File: src/rtl/memory_access_unit.sv
// Load/store unit between the control unit and a word-wide synchronous memory.
// It checks alignment, steers byte/halfword lanes and extends loaded data.
package memory_access_unit_pkg;
  typedef enum logic [2:0] {mt_x = 3'd0, mt_b, mt_bu, mt_h, mt_hu, mt_w} mask_t;
  typedef enum logic [1:0] {me_x = 2'd0, me_rd = 2'd1, me_wr = 2'd2} req_t;
  typedef struct packed {
    logic [31:0] addrin;
    logic [31:0] datain;
    mask_t       mask;
    req_t        req;
  } CUtoME_IF;
  typedef struct packed {
    logic [31:0] loadeddata;
  } MEtoCU_IF;
  typedef enum logic [1:0] {IDLE = 2'd0, ACCESS = 2'd1, READ_DATA = 2'd2, RESP = 2'd3} state_t;
endpackage

module memory_access_unit
  import memory_access_unit_pkg::*;
#(
  parameter int ADDR_BITS = 16
) (
  input  logic                 clk,
  input  logic                 rst,
  input  CUtoME_IF             cu_req_data,
  input  logic                 cu_req_sync,
  output logic                 cu_req_notify,
  output MEtoCU_IF             me_resp_data,
  output logic                 me_resp_notify,
  input  logic                 me_resp_sync,
  output logic                 mem_en,
  output logic                 mem_we,
  output logic [ADDR_BITS-3:0] mem_addr,
  output logic [3:0]           mem_be,
  output logic [31:0]          mem_wdata,
  input  logic [31:0]          mem_rdata,
  output logic                 misalign_err,
  output state_t               dbg_state_o
);

  // Handshakes: a request transfers on a rising edge where cu_req_sync and
  // cu_req_notify are both 1; a response transfers on an edge where
  // me_resp_notify and me_resp_sync are both 1. Data is stable while notify=1.

  state_t                 state_q, state_d;
  logic [ADDR_BITS-1:0]   addr_q, addr_d;
  logic [31:0]            data_q, data_d;
  mask_t                  mask_q, mask_d;
  req_t                   req_q, req_d;
  logic [31:0]            load_q, load_d;

  logic                   is_rd, is_wr, aligned;
  logic [3:0]             lane_be;
  logic [7:0]             rd_byte;
  logic [15:0]            rd_half;
  logic [31:0]            rd_ext;
  logic                   unused_addr_hi;

  // Address bits above ADDR_BITS wrap away and are intentionally dropped.
  assign unused_addr_hi = ^cu_req_data.addrin[31:ADDR_BITS];

  assign is_rd = (req_q == me_rd);
  assign is_wr = (req_q == me_wr);

  always_comb begin
    aligned   = 1'b0;
    lane_be   = 4'b0000;
    mem_wdata = data_q;
    case (mask_q)
      mt_b, mt_bu: begin
        aligned   = 1'b1;
        lane_be   = 4'b0001 << addr_q[1:0];
        mem_wdata = {4{data_q[7:0]}};
      end
      mt_h, mt_hu: begin
        aligned   = ~addr_q[0];
        lane_be   = addr_q[1] ? 4'b1100 : 4'b0011;
        mem_wdata = {2{data_q[15:0]}};
      end
      mt_w: begin
        aligned   = (addr_q[1:0] == 2'b00);
        lane_be   = 4'b1111;
        mem_wdata = data_q;
      end
      default: begin
        aligned   = 1'b0;
        lane_be   = 4'b0000;
        mem_wdata = data_q;
      end
    endcase
  end

  assign rd_byte = mem_rdata[{addr_q[1:0], 3'b000} +: 8];
  assign rd_half = addr_q[1] ? mem_rdata[31:16] : mem_rdata[15:0];

  always_comb begin
    case (mask_q)
      mt_b:    rd_ext = {{24{rd_byte[7]}}, rd_byte};
      mt_bu:   rd_ext = {24'h000000, rd_byte};
      mt_h:    rd_ext = {{16{rd_half[15]}}, rd_half};
      mt_hu:   rd_ext = {16'h0000, rd_half};
      default: rd_ext = mem_rdata;
    endcase
  end

  always_comb begin
    state_d        = state_q;
    addr_d         = addr_q;
    data_d         = data_q;
    mask_d         = mask_q;
    req_d          = req_q;
    load_d         = load_q;
    cu_req_notify  = 1'b0;
    me_resp_notify = 1'b0;
    mem_en         = 1'b0;
    mem_we         = 1'b0;
    mem_be         = 4'b0000;
    misalign_err   = 1'b0;
    case (state_q)
      IDLE: begin
        cu_req_notify = 1'b1;
        if (cu_req_sync) begin
          addr_d  = cu_req_data.addrin[ADDR_BITS-1:0];
          data_d  = cu_req_data.datain;
          mask_d  = cu_req_data.mask;
          req_d   = cu_req_data.req;
          state_d = ACCESS;
        end
      end
      ACCESS: begin
        if (!is_rd && !is_wr) begin
          state_d = IDLE;
        end else if (!aligned) begin
          // An illegal read still answers, with zero data, so the CU never stalls.
          misalign_err = 1'b1;
          if (is_rd) begin
            load_d  = 32'h0;
            state_d = RESP;
          end else begin
            state_d = IDLE;
          end
        end else begin
          mem_en = 1'b1;
          mem_we = is_wr;
          if (is_wr) begin
            mem_be  = lane_be;
            state_d = IDLE;
          end else begin
            state_d = READ_DATA;
          end
        end
      end
      READ_DATA: begin
        load_d  = rd_ext;
        state_d = RESP;
      end
      RESP: begin
        me_resp_notify = 1'b1;
        if (me_resp_sync) begin
          state_d = IDLE;
        end
      end
      default: state_d = IDLE;
    endcase
  end

  always_ff @(posedge clk or negedge rst) begin
    if (!rst) begin
      state_q <= IDLE;
      addr_q  <= '0;
      data_q  <= '0;
      mask_q  <= mt_x;
      req_q   <= me_x;
      load_q  <= '0;
    end else begin
      state_q <= state_d;
      addr_q  <= addr_d;
      data_q  <= data_d;
      mask_q  <= mask_d;
      req_q   <= req_d;
      load_q  <= load_d;
    end
  end

  assign mem_addr                = addr_q[ADDR_BITS-1:2];
  assign me_resp_data.loadeddata = load_q;
  assign dbg_state_o             = state_q;

endmodule

File: config.mk
export PLATFORM = ihp-sg13g2
export DESIGN_NAME = memory_access_unit
export DESIGN_NICKNAME = d
export VERILOG_FILES = /design/src/rtl/memory_access_unit.sv
export SDC_FILE = /design/constraint.sdc
export NUM_CORES = 1
export LEC_CHECK = 0
export BUFFER_PORTS_ARGS = -buffer_cell sg13g2_buf_2
export CAP_MARGIN = 40
export CORE_MARGIN = 20
export CORE_UTILIZATION = 51
export CTS_CLUSTER_DIAMETER = 120
export DETAILED_ROUTE_END_ITERATION = 8
export PLACE_DENSITY = 0.85
export SYNTH_ARGS = -nofsm -noshare
export SYNTH_HDL_FRONTEND = slang
export SYNTH_SLANG_ARGS = --single-unit
File: constraint.sdc
create_clock -name clk -period 1.25 [get_ports clk]
set_input_delay 0.1875 -clock clk [delete_from_list [all_inputs] [get_ports clk]]
set_output_delay 0.1875 -clock clk [all_outputs]
set_load 0.02 [all_outputs]
File: ihp-sg13g2_excerpts/config.mk
# From ihp-sg13g2/config.mk (excerpt)
# The design's config.mk overrides what is set with ?=.
export DONT_USE_CELLS += \
sg13g2_lgcp_1 \
sg13g2_sighold \
sg13g2_slgcp_1 \
sg13g2_dfrbp_2
export CORE_MARGIN ?= 17.5
export PLACE_DENSITY ?= 0.65
export MIN_ROUTING_LAYER    ?= Metal2
export MAX_ROUTING_LAYER    ?= Metal5
File: ihp-sg13g2_excerpts/tech.lef
# From ihp-sg13g2/lef/sg13g2_tech.lef (excerpt)
LAYER Metal1
  TYPE ROUTING ;
  DIRECTION HORIZONTAL ;
  PITCH 0.42 ;
  WIDTH 0.16 ;
END Metal1
LAYER Metal2
  TYPE ROUTING ;
  DIRECTION VERTICAL ;
  PITCH 0.48 ;
  WIDTH 0.20 ;
END Metal2
LAYER Metal3
  TYPE ROUTING ;
  DIRECTION HORIZONTAL ;
  PITCH 0.42 ;
  WIDTH 0.20 ;
END Metal3
LAYER Metal4
  TYPE ROUTING ;
  DIRECTION VERTICAL ;
  PITCH 0.48 ;
  WIDTH 0.20 ;
END Metal4
LAYER Metal5
  TYPE ROUTING ;
  DIRECTION HORIZONTAL ;
  PITCH 0.42 ;
  WIDTH 0.20 ;
END Metal5
# From ihp-sg13g2/lef/sg13g2_stdcell.lef (excerpt)
SITE CoreSite
  CLASS CORE ;
  SIZE 0.48 BY 3.78 ;
END CoreSite
File: ihp-sg13g2_excerpts/setRC.tcl
# From ihp-sg13g2/setRC.tcl (excerpt)
# kohm/um and pF/um, for estimates until the routed wires are extracted.
set_layer_rc -layer Metal2 -resistance 2.53519E-03 -capacitance 1.69121E-04
set_layer_rc -layer Metal3 -resistance 1.54329E-03 -capacitance 1.82832E-04
set_layer_rc -layer Metal4 -resistance 6.31424E-04 -capacitance 1.66454E-04
set_layer_rc -layer Metal5 -resistance 6.84051E-04 -capacitance 8.57431E-05
set_wire_rc -signal -resistance 2.07259E-03 -capacitance 1.73072E-04
set_wire_rc -clock -resistance 2.48603E-03 -capacitance 1.44812E-04
File: ihp-sg13g2_excerpts/cells.lib
/* An excerpt, not the whole library; the values are those that the flow read. It holds, for a
   selection of cell families, the type with the most total area after synthesis of run 1. Some
   cells of the worst setup path after layout of run 1 are included. Some of that path's arcs have
   their delay table, in full. Of an arc's conditions, only those that set its delay on the path are
   kept. The other tables are samples, cut to their first index points. Other cells, attributes and
   tables are omitted. */
/* ihp-sg13g2/lib/sg13g2_stdcell_typ_1p20V_25C.lib */
library (sg13g2_stdcell_typ_1p20V_25C) {
  delay_model : table_lookup;
  capacitive_load_unit (1,pf);
  leakage_power_unit : "1pW";
  time_unit : "1ns";
  voltage_unit : "1V";
  nom_temperature : 25;
  nom_voltage : 1.2;
  operating_conditions (sg13g2_stdcell_typ_1p20V_25C) {
    process : 1;
    temperature : 25;
    voltage : 1.2;
  }
  lu_table_template (TIMING_DELAY_7x7ds1) {
    variable_1 : input_net_transition;
    variable_2 : total_output_net_capacitance;
  }
  power_lut_template (passive_POWER_7x1ds1) {
    variable_1 : input_transition_time;
  }
  cell (sg13g2_a21o_1) {
    area : 12.7008;
    pin (X) {
      direction : "output";
      function : "((A1*A2)+B1)";
      max_capacitance : 0.3;
      timing () {
        related_pin : "A1";
        timing_sense : positive_unate;
        timing_type : combinational;
        when : "!B1";
        cell_fall (TIMING_DELAY_7x7ds1) {
          index_1 ("0.0186, 0.0966, 0.174, 0.3294, 0.6408, 1.263, 2.5074");
          index_2 ("0.001, 0.0234, 0.039, 0.0648, 0.108, 0.18, 0.3");
          values ( \
            "0.0920313, 0.15567, 0.191379, 0.249237, 0.345431, 0.50541, 0.771917", \
            "0.121914, 0.18623, 0.222115, 0.27992, 0.376049, 0.536137, 0.802504", \
            "0.142003, 0.208081, 0.244239, 0.302252, 0.39852, 0.558587, 0.824769", \
            "0.171254, 0.24099, 0.277612, 0.336056, 0.432499, 0.592608, 0.85904", \
            "0.209216, 0.28636, 0.324124, 0.382978, 0.479533, 0.63979, 0.906487", \
            "0.254496, 0.345753, 0.386177, 0.447115, 0.543385, 0.703412, 0.970003", \
            "0.310362, 0.422948, 0.468375, 0.53322, 0.633791, 0.795325, 1.06228" \
          );
        }
      }
    }
    pin (A1) {
      direction : "input";
      capacitance : 0.00271758;
    }
    pin (A2) {
      direction : "input";
      capacitance : 0.00280734;
    }
    pin (B1) {
      direction : "input";
      capacitance : 0.00263163;
    }
  }
  cell (sg13g2_dfrbpq_1) {
    area : 48.9888;
    cell_leakage_power : 510.516;
    pin (Q) {
      direction : "output";
      function : "IQ";
      max_capacitance : 0.3;
    }
    pin (CLK) {
      direction : "input";
      capacitance : 0.00276968;
      internal_power () {
        rise_power (passive_POWER_7x1ds1) {
          index_1 ("0.0186, 0.0966, 0.174");
          values ( \
            "0.0110468, 0.0106605, 0.0106869" \
          );
        }
      }
    }
    pin (D) {
      direction : "input";
      capacitance : 0.00141962;
    }
    pin (RESET_B) {
      direction : "input";
      capacitance : 0.00508666;
    }
    ff (IQ,IQN) {
      clear : "RESET_B'";
      clocked_on : "CLK";
      next_state : "D";
    }
  }
  cell (sg13g2_inv_2) {
    area : 7.2576;
    pin (Y) {
      direction : "output";
      function : "!(A)";
      max_capacitance : 0.6;
      timing () {
        related_pin : "A";
        timing_sense : negative_unate;
        timing_type : combinational;
        cell_rise (TIMING_DELAY_7x7ds1) {
          index_1 ("0.0186, 0.0966, 0.174, 0.3294, 0.6408, 1.263, 2.5074");
          index_2 ("0.001, 0.0468, 0.078, 0.1296, 0.216, 0.36, 0.6");
          values ( \
            "0.0178818, 0.0843021, 0.127549, 0.198992, 0.318416, 0.517816, 0.849262", \
            "0.0336635, 0.126716, 0.171697, 0.243441, 0.362913, 0.562381, 0.893961", \
            "0.0413265, 0.160105, 0.210484, 0.285225, 0.40538, 0.604393, 0.936297", \
            "0.0504743, 0.212087, 0.275556, 0.362528, 0.490817, 0.692684, 1.02415", \
            "0.0607632, 0.287058, 0.372857, 0.486796, 0.641531, 0.862875, 1.20346", \
            "0.0707555, 0.383972, 0.507, 0.661913, 0.86813, 1.14253, 1.5285", \
            "0.0768273, 0.504002, 0.678295, 0.903117, 1.18919, 1.56176, 2.05379" \
          );
        }
      }
    }
    pin (A) {
      direction : "input";
      capacitance : 0.00567488;
    }
  }
  cell (sg13g2_mux2_1) {
    area : 18.144;
    cell_leakage_power : 246.339;
    pin (X) {
      direction : "output";
      function : "(!S*A0)+(S*A1)";
      max_capacitance : 0.3;
    }
    pin (A0) {
      direction : "input";
      capacitance : 0.00278055;
    }
    pin (A1) {
      direction : "input";
      capacitance : 0.00288461;
    }
    pin (S) {
      direction : "input";
      capacitance : 0.00505031;
    }
  }
  cell (sg13g2_o21ai_1) {
    area : 9.072;
    cell_leakage_power : 126.64;
    pin (Y) {
      direction : "output";
      function : "!((A1+A2)*B1)";
      max_capacitance : 0.3;
    }
    pin (A1) {
      direction : "input";
      capacitance : 0.00337155;
    }
    pin (A2) {
      direction : "input";
      capacitance : 0.0033406;
    }
    pin (B1) {
      direction : "input";
      capacitance : 0.00320963;
    }
  }
}
# The excerpt's cells in the synthesized netlist of run 1
# synth_cell_usage
cell	count	total_area_um2
dfrbpq_1	87	4262.0
mux2_1	74	1342.7
o21ai_1	42	381.0
a21o_1	19	241.3
other types (24)	271	2441.3
total	493	8668.3

# Slew, load and delay along the final worst setup path of run 1
# Extracted parasitics: loads include the wires, and delays are computed at the effective capacitance, not at the whole load.
# layout_launch
path_kind	register to output
launch_clk_at_ns	0.3372
# layout_path_arcs
cell	arc	edge_in_out	input_wire_delay_ns	input_transition_ns	output_load_pF	arc_delay_ns	out_arrival_ns
dfrbpq_2	CLK -> Q	rise -> fall	0.0000	0.0364	0.0228	0.2049	0.5420
buf_2	A -> X	fall -> fall	0.0002	0.0475	0.0059	0.0811	0.6234
a21o_1	A1 -> X	fall -> fall	0.0001	0.0234	0.0077	0.1129	0.7364
a221oi_1	B1 -> Y	fall -> rise	0.0001	0.0400	0.0111	0.1936	0.9300
nand3_1	A -> Y	rise -> fall	0.0001	0.1999	0.0081	0.1444	1.0745
buf_4	A -> X	fall -> fall	0.0001	0.1140	0.0361	0.1299	1.2045
buf_1	A -> X	fall -> fall	0.0006	0.0434	0.0157	0.0993	1.3044
inv_2	A -> Y	fall -> rise	0.0004	0.0571	0.0097	0.0407	1.3455
buf_8	A -> X	rise -> rise	0.0001	0.0328	0.0255	0.0722	1.4178
# layout_capture
t_arrival_ns	1.4182
t_required_ns	1.0625
setup_slack_ns	-0.3557

==> flow_summary.toml, run 1 <==
[outcome]
status = "finished with violations"
violations = "fanout limit, setup timing"

[route]
dr.pass1.iters = 4
vias = 4600
ant_nets = 0
first_iter_violations = 266
drc_errors = 0
wire_per_inst_um = 31.32
drt_wl_total_um = 23680
viasPerCell = 6.085

[synthesis]
syn_avg_cell_area_um2 = 17.58
yosys.area.top_type = "dfrbpq_1"
ys_seq_area_share_pct = 49.17
syn_nets = 598
synthCells = 493
yosysUniqueCellTypes = 28
synthTopCellsByArea = "dfrbpq_1, mux2_1, o21ai_1"
ys.warnings.count = 1
synth_top_cell_area_share_pct = 49.17
ys_top_cells_by_count = "dfrbpq_1, mux2_1, o21ai_1"
synthesis.area_um2 = 8669
ys_seq_elements = 87
synthMostInstantiatedCell = "dfrbpq_1"
ys.flop_type = "dfrbpq_1"

[placed_design]
dp_cells = 685
portBuffers = 177
hpwl_um = 17140
gp_congestion = 0.6148

[finish]
seqCellArea_um2 = 4271
area_growth_pct = 39.81
diodes = 0
multi_input_area_um2 = 3863
drive_above_1_share_pct = 42.20
fin_cells = 756
fill_cells = 656
final_net_count = 854

[clock_tree]
worstSkewPairLatency_ns = 0.35
htreeDepth = 4
numClockSinks = 87
numCtsBuffers = 17
tritoncts = "built"
clock_path_buffers = 2
path_clk_slew_ns = 0.04
clockRootBuffer = "buf_4"

[floorplan]
fp-row-count = 33
pin_count = 194
die_area_um2 = 29030
n_tap_cell = 0
core_area_um2 = 16230
die_height_um = 170.4
die_w_um = 170.4
start_util_pct = 53.43

[power_and_ir_drop]
p_sw_share_pct = 33.68
combPwrFrac_pct = 52.1
power_density_nw_per_um2 = 1370
p_total_mw = 16.60
internal_power_mw = 11.01
clock_power_share_pct = 10.6
p_leak_nw = 378.0
seqPwrFrac_pct = 37.3
irDropWorstVdd_uv = 21460
p_sw_mw = 5.593

[critical_path]
cp.required_ns = 1.06
regToRegStartpoint = "mask_q[0]"
cp.arrival_ns = 1.42
ff2ff_path_depth = 15
worstSetupStartpointType = "flop"
cp-startpoint = "mask_q[0]"
cp_max_fo = 5
endpoint = "mem_we"
path_class = "flop to output pin"
cp-end-kind = "output pin"
rr_endpoint = "me_resp_data[18]"
rrSetupSlack_ns = -0.25

[timing]
finalClockSkew_ns = 0.01334
final-setup-viol-count = 64
worstMarginPinSlew_ns = 0.2720
relSlewSlack_pct = 89.15
drv_fanout = 1
period_needed_ns = 1.606
setup_ws_ns = -0.3557
rsz0062_at_grt = "yes"
finalSetupTns_ns = -14.91
clock.fmax_mhz = 622.8
drv_slew = 0
fin_crit_sh_pct = 128.5
hold_viol_final = 0

[global_routing]
grt_pass1_vias = 4589
grt_overflow = 0
antenna_found_initial = 0
grt_max_degree = 17
grt.total_usage_pct = 10.48
grt_pass1_wl_um = 33490

[run]
cap_violations = 0

[min_path]
hold_class = "primary input to flop"
[worst min-delay path by stage]
stage,from,endpoint,slack (ns),cells after the start
3_5_place_dp,me_resp_data[6],me_resp_data[6],0.30,2
2_1_floorplan,rst,addr_q[0],0.28,0
5_1_grt,cu_req_data[11],data_q[6],-0.009,2
6_report,cu_req_data[5],data_q[0],0.03,2
4_1_cts,cu_req_data[34],data_q[29],0.02,2
3_3_place_gp,me_resp_data[5],me_resp_data[5],0.29,2
[registers in the layout, indices dropped and copies added (netlist names)]
register and count:
addr_q 16, data_q 32, dbg_state_o 2, mask_q 3
me_resp_data 32, req_q 2
[final cells by class]
cell class	count	area share, %
clock inverter	9	0.4042
multi-input combinational	315	31.87
timing repair buffer	298	27.83
sequential	87	35.24
clock buffer	17	3.234
inverter	30	1.422
[cell families (layout without fill, tap and decap cells)]
family	count (synthesis)	count (layout)	synth area share, %
AND/OR/NAND/NOR	117	117	11.62
XOR/XNOR	1	1	0.1675
AO/OA/AOI/OAI	123	123	15.04
flip-flops	87	87	49.17
buffers and inverters	91	354	8.519
multiplexers	74	74	15.49
[metal layers]
| metal | vias to the layer above | track usage (%) | wire length [um] |
|---|---|---|---|
| Metal5 | - | 0 | 0 |
| Metal4 | 0 | 0.7609 | 1257 |
| Metal3 | 183 | 16.27 | 10200 |
| Metal2 | 2136 | 26.14 | 12220 |
| Metal1 | 2281 | - | - |
[power groups by stage]
stage | sequential (mW) | clock, mW | combinational [mW]
2_1_floorplan | 6.15 | 0 | 4.32
3_3_place_gp | 6.12 | 0 | 6.37
3_5_place_dp | 6.15 | 0 | 6.56
4_1_cts | 6.16 | 1.77 | 7.78
5_1_grt | 6.30 | 1.89 | 9.16
6_report | 6.19 | 1.76 | 8.65
[worst max-delay path: stages, from the launching register on]
cell and delay [ns]:
dfrbpq_2 0.20, buf_2 0.08, a21o_1 0.11, a221oi_1 0.19
nand3_1 0.14, buf_4 0.13, buf_1 0.10, inv_2 0.04
buf_8 0.07
[through the flow]
| stage | hold WS [ns] | area [um^2] | worst slack, ns | util, % |
|---|---|---|---|---|
| 2_1_floorplan | 0.2845 | 8669 | 0.09188 | - |
| 3_3_place_gp | 0.2875 | 10400 | 0.006018 | 64.07 |
| 3_5_place_dp | 0.2989 | 10400 | -0.05812 | 64.07 |
| 4_1_cts | 0.02249 | 11570 | -0.2649 | 71.27 |
| 5_1_grt | -0.009190 | 12120 | -0.4031 | 74.70 |
| 6_report | 0.03201 | 12120 | -0.3557 | 74.70 |
[cells in the final DEF, fill, tap and decap left out, types with 2 or more instances in the layout]
cell type / n
mux2_1: 74
a221oi_1: 10
a22oi_1: 24
nor2_1: 7
dlygate4sd3_1: 12
buf_4: 8
dfrbpq_2: 5
o21ai_1: 42
nor2b_1: 4
or2_1: 9
a21o_1: 19
nor3_1: 2
buf_1: 44
nand2b_1: 7
nand2_2: 16
buf_8: 49
inv_1: 36
a21oi_2: 25
nor2b_2: 3
dfrbpq_1: 82
nand3_1: 18
buf_16: 4
buf_2: 198
inv_2: 2
nor2_2: 4
nand2_1: 24
a21oi_1: 3
and2_1: 17
[timing repair]
action                     4_1_cts  5_1_grt
setup buffers                   31       17
resized for setup               83       58
hold buffers                     0       12
setup endpoints to repair       54       74
pin swaps                       31       23
hold endpoints to repair         0       12
Power figures use the tool's default switching activity.
==> inputs of run 2 (changes only) <==
REMOVE_ABC_BUFFERS = 1   (was unset)
==> flow_summary.toml, run 2 (synthesis gave the netlist of run 1 again) <==
[min_path]
hold_class = "primary input to flop"
holdPathEnd = "dbg_state_o[0]"
hp-start = "cu_req_sync"
hold_depth = 3

[critical_path]
rrSetupSlack_ns = -0.08
cp.arrival_ns = 1.42
cp.required_ns = 1.06
cpPeakStageDelay_ns = 0.21
cp_max_fo = 5
crit_family = "buffers and inverters"
crit_chain = "buf_8 > o21ai_1 > nand2b_1 > buf_8 > buf_1 > a22oi_1 > o21ai_1 > buf_2"
path_class = "flop to output pin"
cp-end-kind = "output pin"
critPathBufInv = 4
critPathSlowestCell = "dfrbpq_2"
rr_endpoint = "me_resp_data[8]"
regToRegStartpoint = "mask_q[0]"
worstSetupStartpointType = "flop"
ff2ff_path_depth = 10

[power_and_ir_drop]
power_density_nw_per_um2 = 1374
p_leak_nw = 386.8
p_total_mw = 16.28
irDropWorstVdd_uv = 20430

[clock_tree]
htreeDepth = 4
worstSkewPairLatency_ns = 0.33
numCtsBuffers = 17
numClockSinks = 87
tritoncts = "built"
clockRootBuffer = "buf_4"
path_clk_slew_ns = 0.04
clock_path_buffers = 2

[route]
drc_errors = 0
dr.max_layer_used = "Metal5"
wl_metal3_um = 10540
dr_wl_metal4_um = 926
vias = 4535
wire_per_inst_um = 30.47
viasPerCell = 6.095
dr.pass1.iters = 4
ant_nets = 0
drt_wl_total_um = 22670
first_iter_violations = 187
wl_metal2_um = 11200

[floorplan]
die_area_um2 = 29030
fp-row-count = 33
core_area_um2 = 16230
pin_count = 194
start_util_pct = 53.43
die_w_um = 170.4
die_height_um = 170.4
n_tap_cell = 0

[timing]
finalClockSkew_ns = 0.003637
fin_crit_sh_pct = 128.4
worstMarginPinSlew_ns = 0.2210
final-setup-viol-count = 62
clock.fmax_mhz = 623.0
period_needed_ns = 1.605
drv_slew = 0
setup_ws_ns = -0.3551
hold_viol_final = 0
holdWs_ns = 0.04211
drv_fanout = 1
rsz0062_at_grt = "yes"
relSlewSlack_pct = 91.18

[outcome]
violations = "fanout limit, setup timing"
status = "finished with violations"

[global_routing]
grt.total_usage_pct = 10.04
grt_pass1_vias = 4627
antenna_found_initial = 0
grt_pass1_wl_um = 32540
grt_overflow = 0
grt_max_degree = 17

[finish]
area_growth_pct = 36.65
fin_util_pct = 73.01
final_net_count = 842
drive_above_1_share_pct = 40.32
diodes = 0
fin_cells = 744
fill_cells = 675
final_cell_mix = "buf_2, dfrbpq_1, mux2_1, buf_1, buf_8"
layout_commonest_cell = "buf_2"

[run]
cap_violations = 0

[placed_design]
hpwl_um = 17490
gp_congestion = 0.6023
portBuffers = 177
dp_cells = 697
run 2: changes by cell type in the layout (fill, tap and decap cells not counted), sizes merged:
cell / before / now
dlygate4sd3: 12 / 0
run 2: how the worst max path moves through the flow:
stage | from | to | cells past startpoint
floorplan | dbg_state_o[1] | addr_q[0] | 3
global placement | mask_q[2] | me_resp_data[14] | 9
detailed placement | mask_q[2] | me_resp_data[13] | 8
CTS | mask_q[0] | mem_wdata[29] | 8
global route | mask_q[0] | mem_wdata[30] | 8
finish | mask_q[0] | mem_wdata[30] | 8
run 2: repair_timing:
item | 4_1_cts | 5_1_grt
gates resized for setup | 33 | 78
cloned | 0 | 0
endpoints found under the setup margin | 63 | 79
pin swaps | 12 | 20
hold buffers | 0 | 0
setup buffers | 25 | 10
run 2: report_power, final:
group	switching (mW)	internal, mW
clock	0.741	0.987
combinational	4.14	4.29
sequential	0.567	5.56
run 2: worst reg2reg max path: stages, from the launching register on:
cell	delay, ns
dfrbpq_2	0.21
a21o_1	0.12
a221oi_1	0.19
buf_2	0.13
buf_8	0.08
buf_1	0.06
o21ai_1	0.08
buf_8	0.12
buf_1	0.08
or2_1	0.10
nand3_1	0.04
run 2: cell type report:
cell class / instances / area, um^2 / share of cell area (%)
Sequential cell: 87 / 4267 / 36.02
Inverter: 30 / 174.2 / 1.470
Timing Repair Buffer: 286 / 3132 / 26.44
Multi-Input combinational cell: 315 / 3832 / 32.35
Clock buffer: 17 / 391.9 / 3.308
Clock inverter: 9 / 48.99 / 0.4135
run 2: stage by stage:
stage | TNS [ns] | area [um^2] | setup WS [ns]
after detailed placement | -1.698 | 10530 | -0.1216
after global placement | -0.5057 | 10530 | -0.04751
after CTS | -9.833 | 11350 | -0.3028
after floorplan | -65.34 | 8094 | -0.9067
after global routing | -13.78 | 11850 | -0.4474
final | -9.298 | 11850 | -0.3551
run 2: layer usage:
layer | up-vias | global-route usage (%)
Metal1 | 2258 | -
Metal2 | 2114 | 24.25
Metal3 | 161 | 16.60
Metal4 | 2 | 0.2061
Metal5 | - | 0
==> inputs of run 3 (changes only) <==
CELL_PAD_IN_SITES_DETAIL_PLACEMENT = 1   (was unset)
CELL_PAD_IN_SITES_GLOBAL_PLACEMENT = 2   (was unset)
CORE_UTILIZATION = 32   (was 51)
PLACE_DENSITY = 0.84   (was 0.85)
SETUP_SLACK_MARGIN = 0.3   (was unset)
==> flow_summary.toml, run 3 (synthesis gave the netlist of run 1 again) <==
[critical_path]
critPathSlowestCell = "dfrbpq_2"
cpPeakStageDelay_ns = 0.21
cp-end-kind = "flop"
cp.arrival_ns = 1.74
crit_chain = "buf_8 > buf_1 > buf_8 > buf_16 > inv_4 > a22oi_1 > buf_1 > buf_2 > buf_1 > buf_1 > buf_1 > buf_1 > buf_1 > nor2_1 > a221oi_1 > o21ai_1"
cp_max_fo = 5
cp.required_ns = 1.42
worstSetupStartpointType = "flop"
worst_path_most_repeated_cell = "buf_1"
path_class = "flop to flop"
rrSetupSlack_ns = -0.32

[timing]
hold_viol_final = 0
drv_fanout = 1
worstMarginPinSlew_ns = 0.2839
setup_ws_ns = -0.3164
fin_crit_sh_pct = 125.3
rsz0062_at_grt = "yes"
finalSetupTns_ns = -13.95
period_needed_ns = 1.566
drv_slew = 0
final-setup-viol-count = 63
relSlewSlack_pct = 88.68
clock.fmax_mhz = 638.4
finalClockSkew_ns = 0.002082

[placed_design]
gp_congestion = 0.5998
hpwl_um = 19610
portBuffers = 177
place_area_um2 = 10560
pre_cts_ws_ns = -0.07846

[clock_tree]
clock_path_buffers = 2
path_clk_slew_ns = 0.03
clockRootBuffer = "buf_8"
htreeDepth = 4
tritoncts = "built"
worstSkewPairLatency_ns = 0.30
numCtsBuffers = 17
numClockSinks = 87

[global_routing]
grt_use_metal4_pct = 0.2739
grt.total_usage_pct = 7.722
grt_overflow = 0
grt_pass1_wl_um = 36030
grt_util_metal2_pct = 17.98
grt_max_degree = 17
top_usage_layer = "Metal2"
grt_pass1_vias = 4857
grt_util_metal3_pct = 13.16
antenna_found_initial = 0

[finish]
final_cell_mix = "buf_2, dfrbpq_1, mux2_1, buf_1, buf_8"
final_cell_area_um2 = 12920
area_growth_pct = 49.06
diodes = 0
final_net_count = 876
layout_commonest_cell = "buf_2"
multi_input_area_um2 = 3876
fill_cells = 1717
seqCellArea_um2 = 4271
drive_above_1_share_pct = 42.29

[floorplan]
pin_count = 194
start_util_pct = 33.26
die_height_um = 204.6
core_area_um2 = 26060
die_w_um = 204.6
n_tap_cell = 0
die_area_um2 = 41860
fp-row-count = 42

[power_and_ir_drop]
power_density_nw_per_um2 = 1415
p_leak_nw = 868.1
irDropWorstVdd_uv = 12210

[outcome]
violations = "fanout limit, setup timing"
status = "finished with violations"

[run]
cap_violations = 0

[route]
dr.pass1.iters = 5
wire_per_inst_um = 32.02
ant_nets = 0
drt_wl_total_um = 24910
drc_errors = 0
first_iter_violations = 179
viasPerCell = 5.769
vias = 4488

[min_path]
hold_class = "primary input to flop"
[run 3: where the power goes]
group	switching [mW]	internal (mW)
Sequential	0.560	5.57
Clock	0.910	1.94
Combinational	4.34	4.96
[run 3: cell type report]
type	count	area share [%]
repair buffers	320	29.40
multi-input cells	315	29.99
clock inverters	9	0.3791
clock buffers	17	5.799
inverters	30	1.376
flip-flops and latches	87	33.05
[run 3: worst max-delay path: cells and delay by family, from the launching register on]
family | cells | cell delay, ns
flip-flops | 1 | 0.21
AND/OR/NAND/NOR | 1 | 0.04
AO/OA/AOI/OAI | 3 | 0.35
buffers and inverters | 12 | 0.86
[run 3: layer usage]
metal / vias to the layer above / wire length (um)
Metal3: 97 / 11930
Metal5: - / 16
Metal2: 2062 / 12380
Metal1: 2325 / -
Metal4: 4 / 587
[run 3: path summary, 6_finish.rpt]
check                                 from          endpoint  cells after the start
min reg2reg                me_resp_data[3]   me_resp_data[3]                      2
max                              mask_q[0]  me_resp_data[15]                     16
min                            cu_req_sync    dbg_state_o[0]                      3
max in group asynchronous              rst        data_q[10]                      3
max reg2reg                      mask_q[0]  me_resp_data[15]                     16
min in group asynchronous              rst         addr_q[4]                      1
[run 3: timing repair]
action | 4_1_cts | 5_1_grt
setup buffers | 27 | 25
gates resized for setup | 90 | 75
gates cloned | 0 | 0
setup endpoints to repair | 113 | 115
pin swaps | 12 | 39
endpoints found under the hold margin | 0 | 0
hold buffers | 0 | 0
[run 3: stage by stage]
step                      cells  hold slack (ns)  util, %  power (mW)
after floorplan             432           0.2845        -       10.04
after global routing        778          0.05689    49.58       19.24
after detailed placement    700           0.2901    40.53       13.12
final                       778          0.07706    49.58       18.29
after CTS                   753          0.05604    46.53       17.22
after global placement      700           0.2872    40.53       12.90
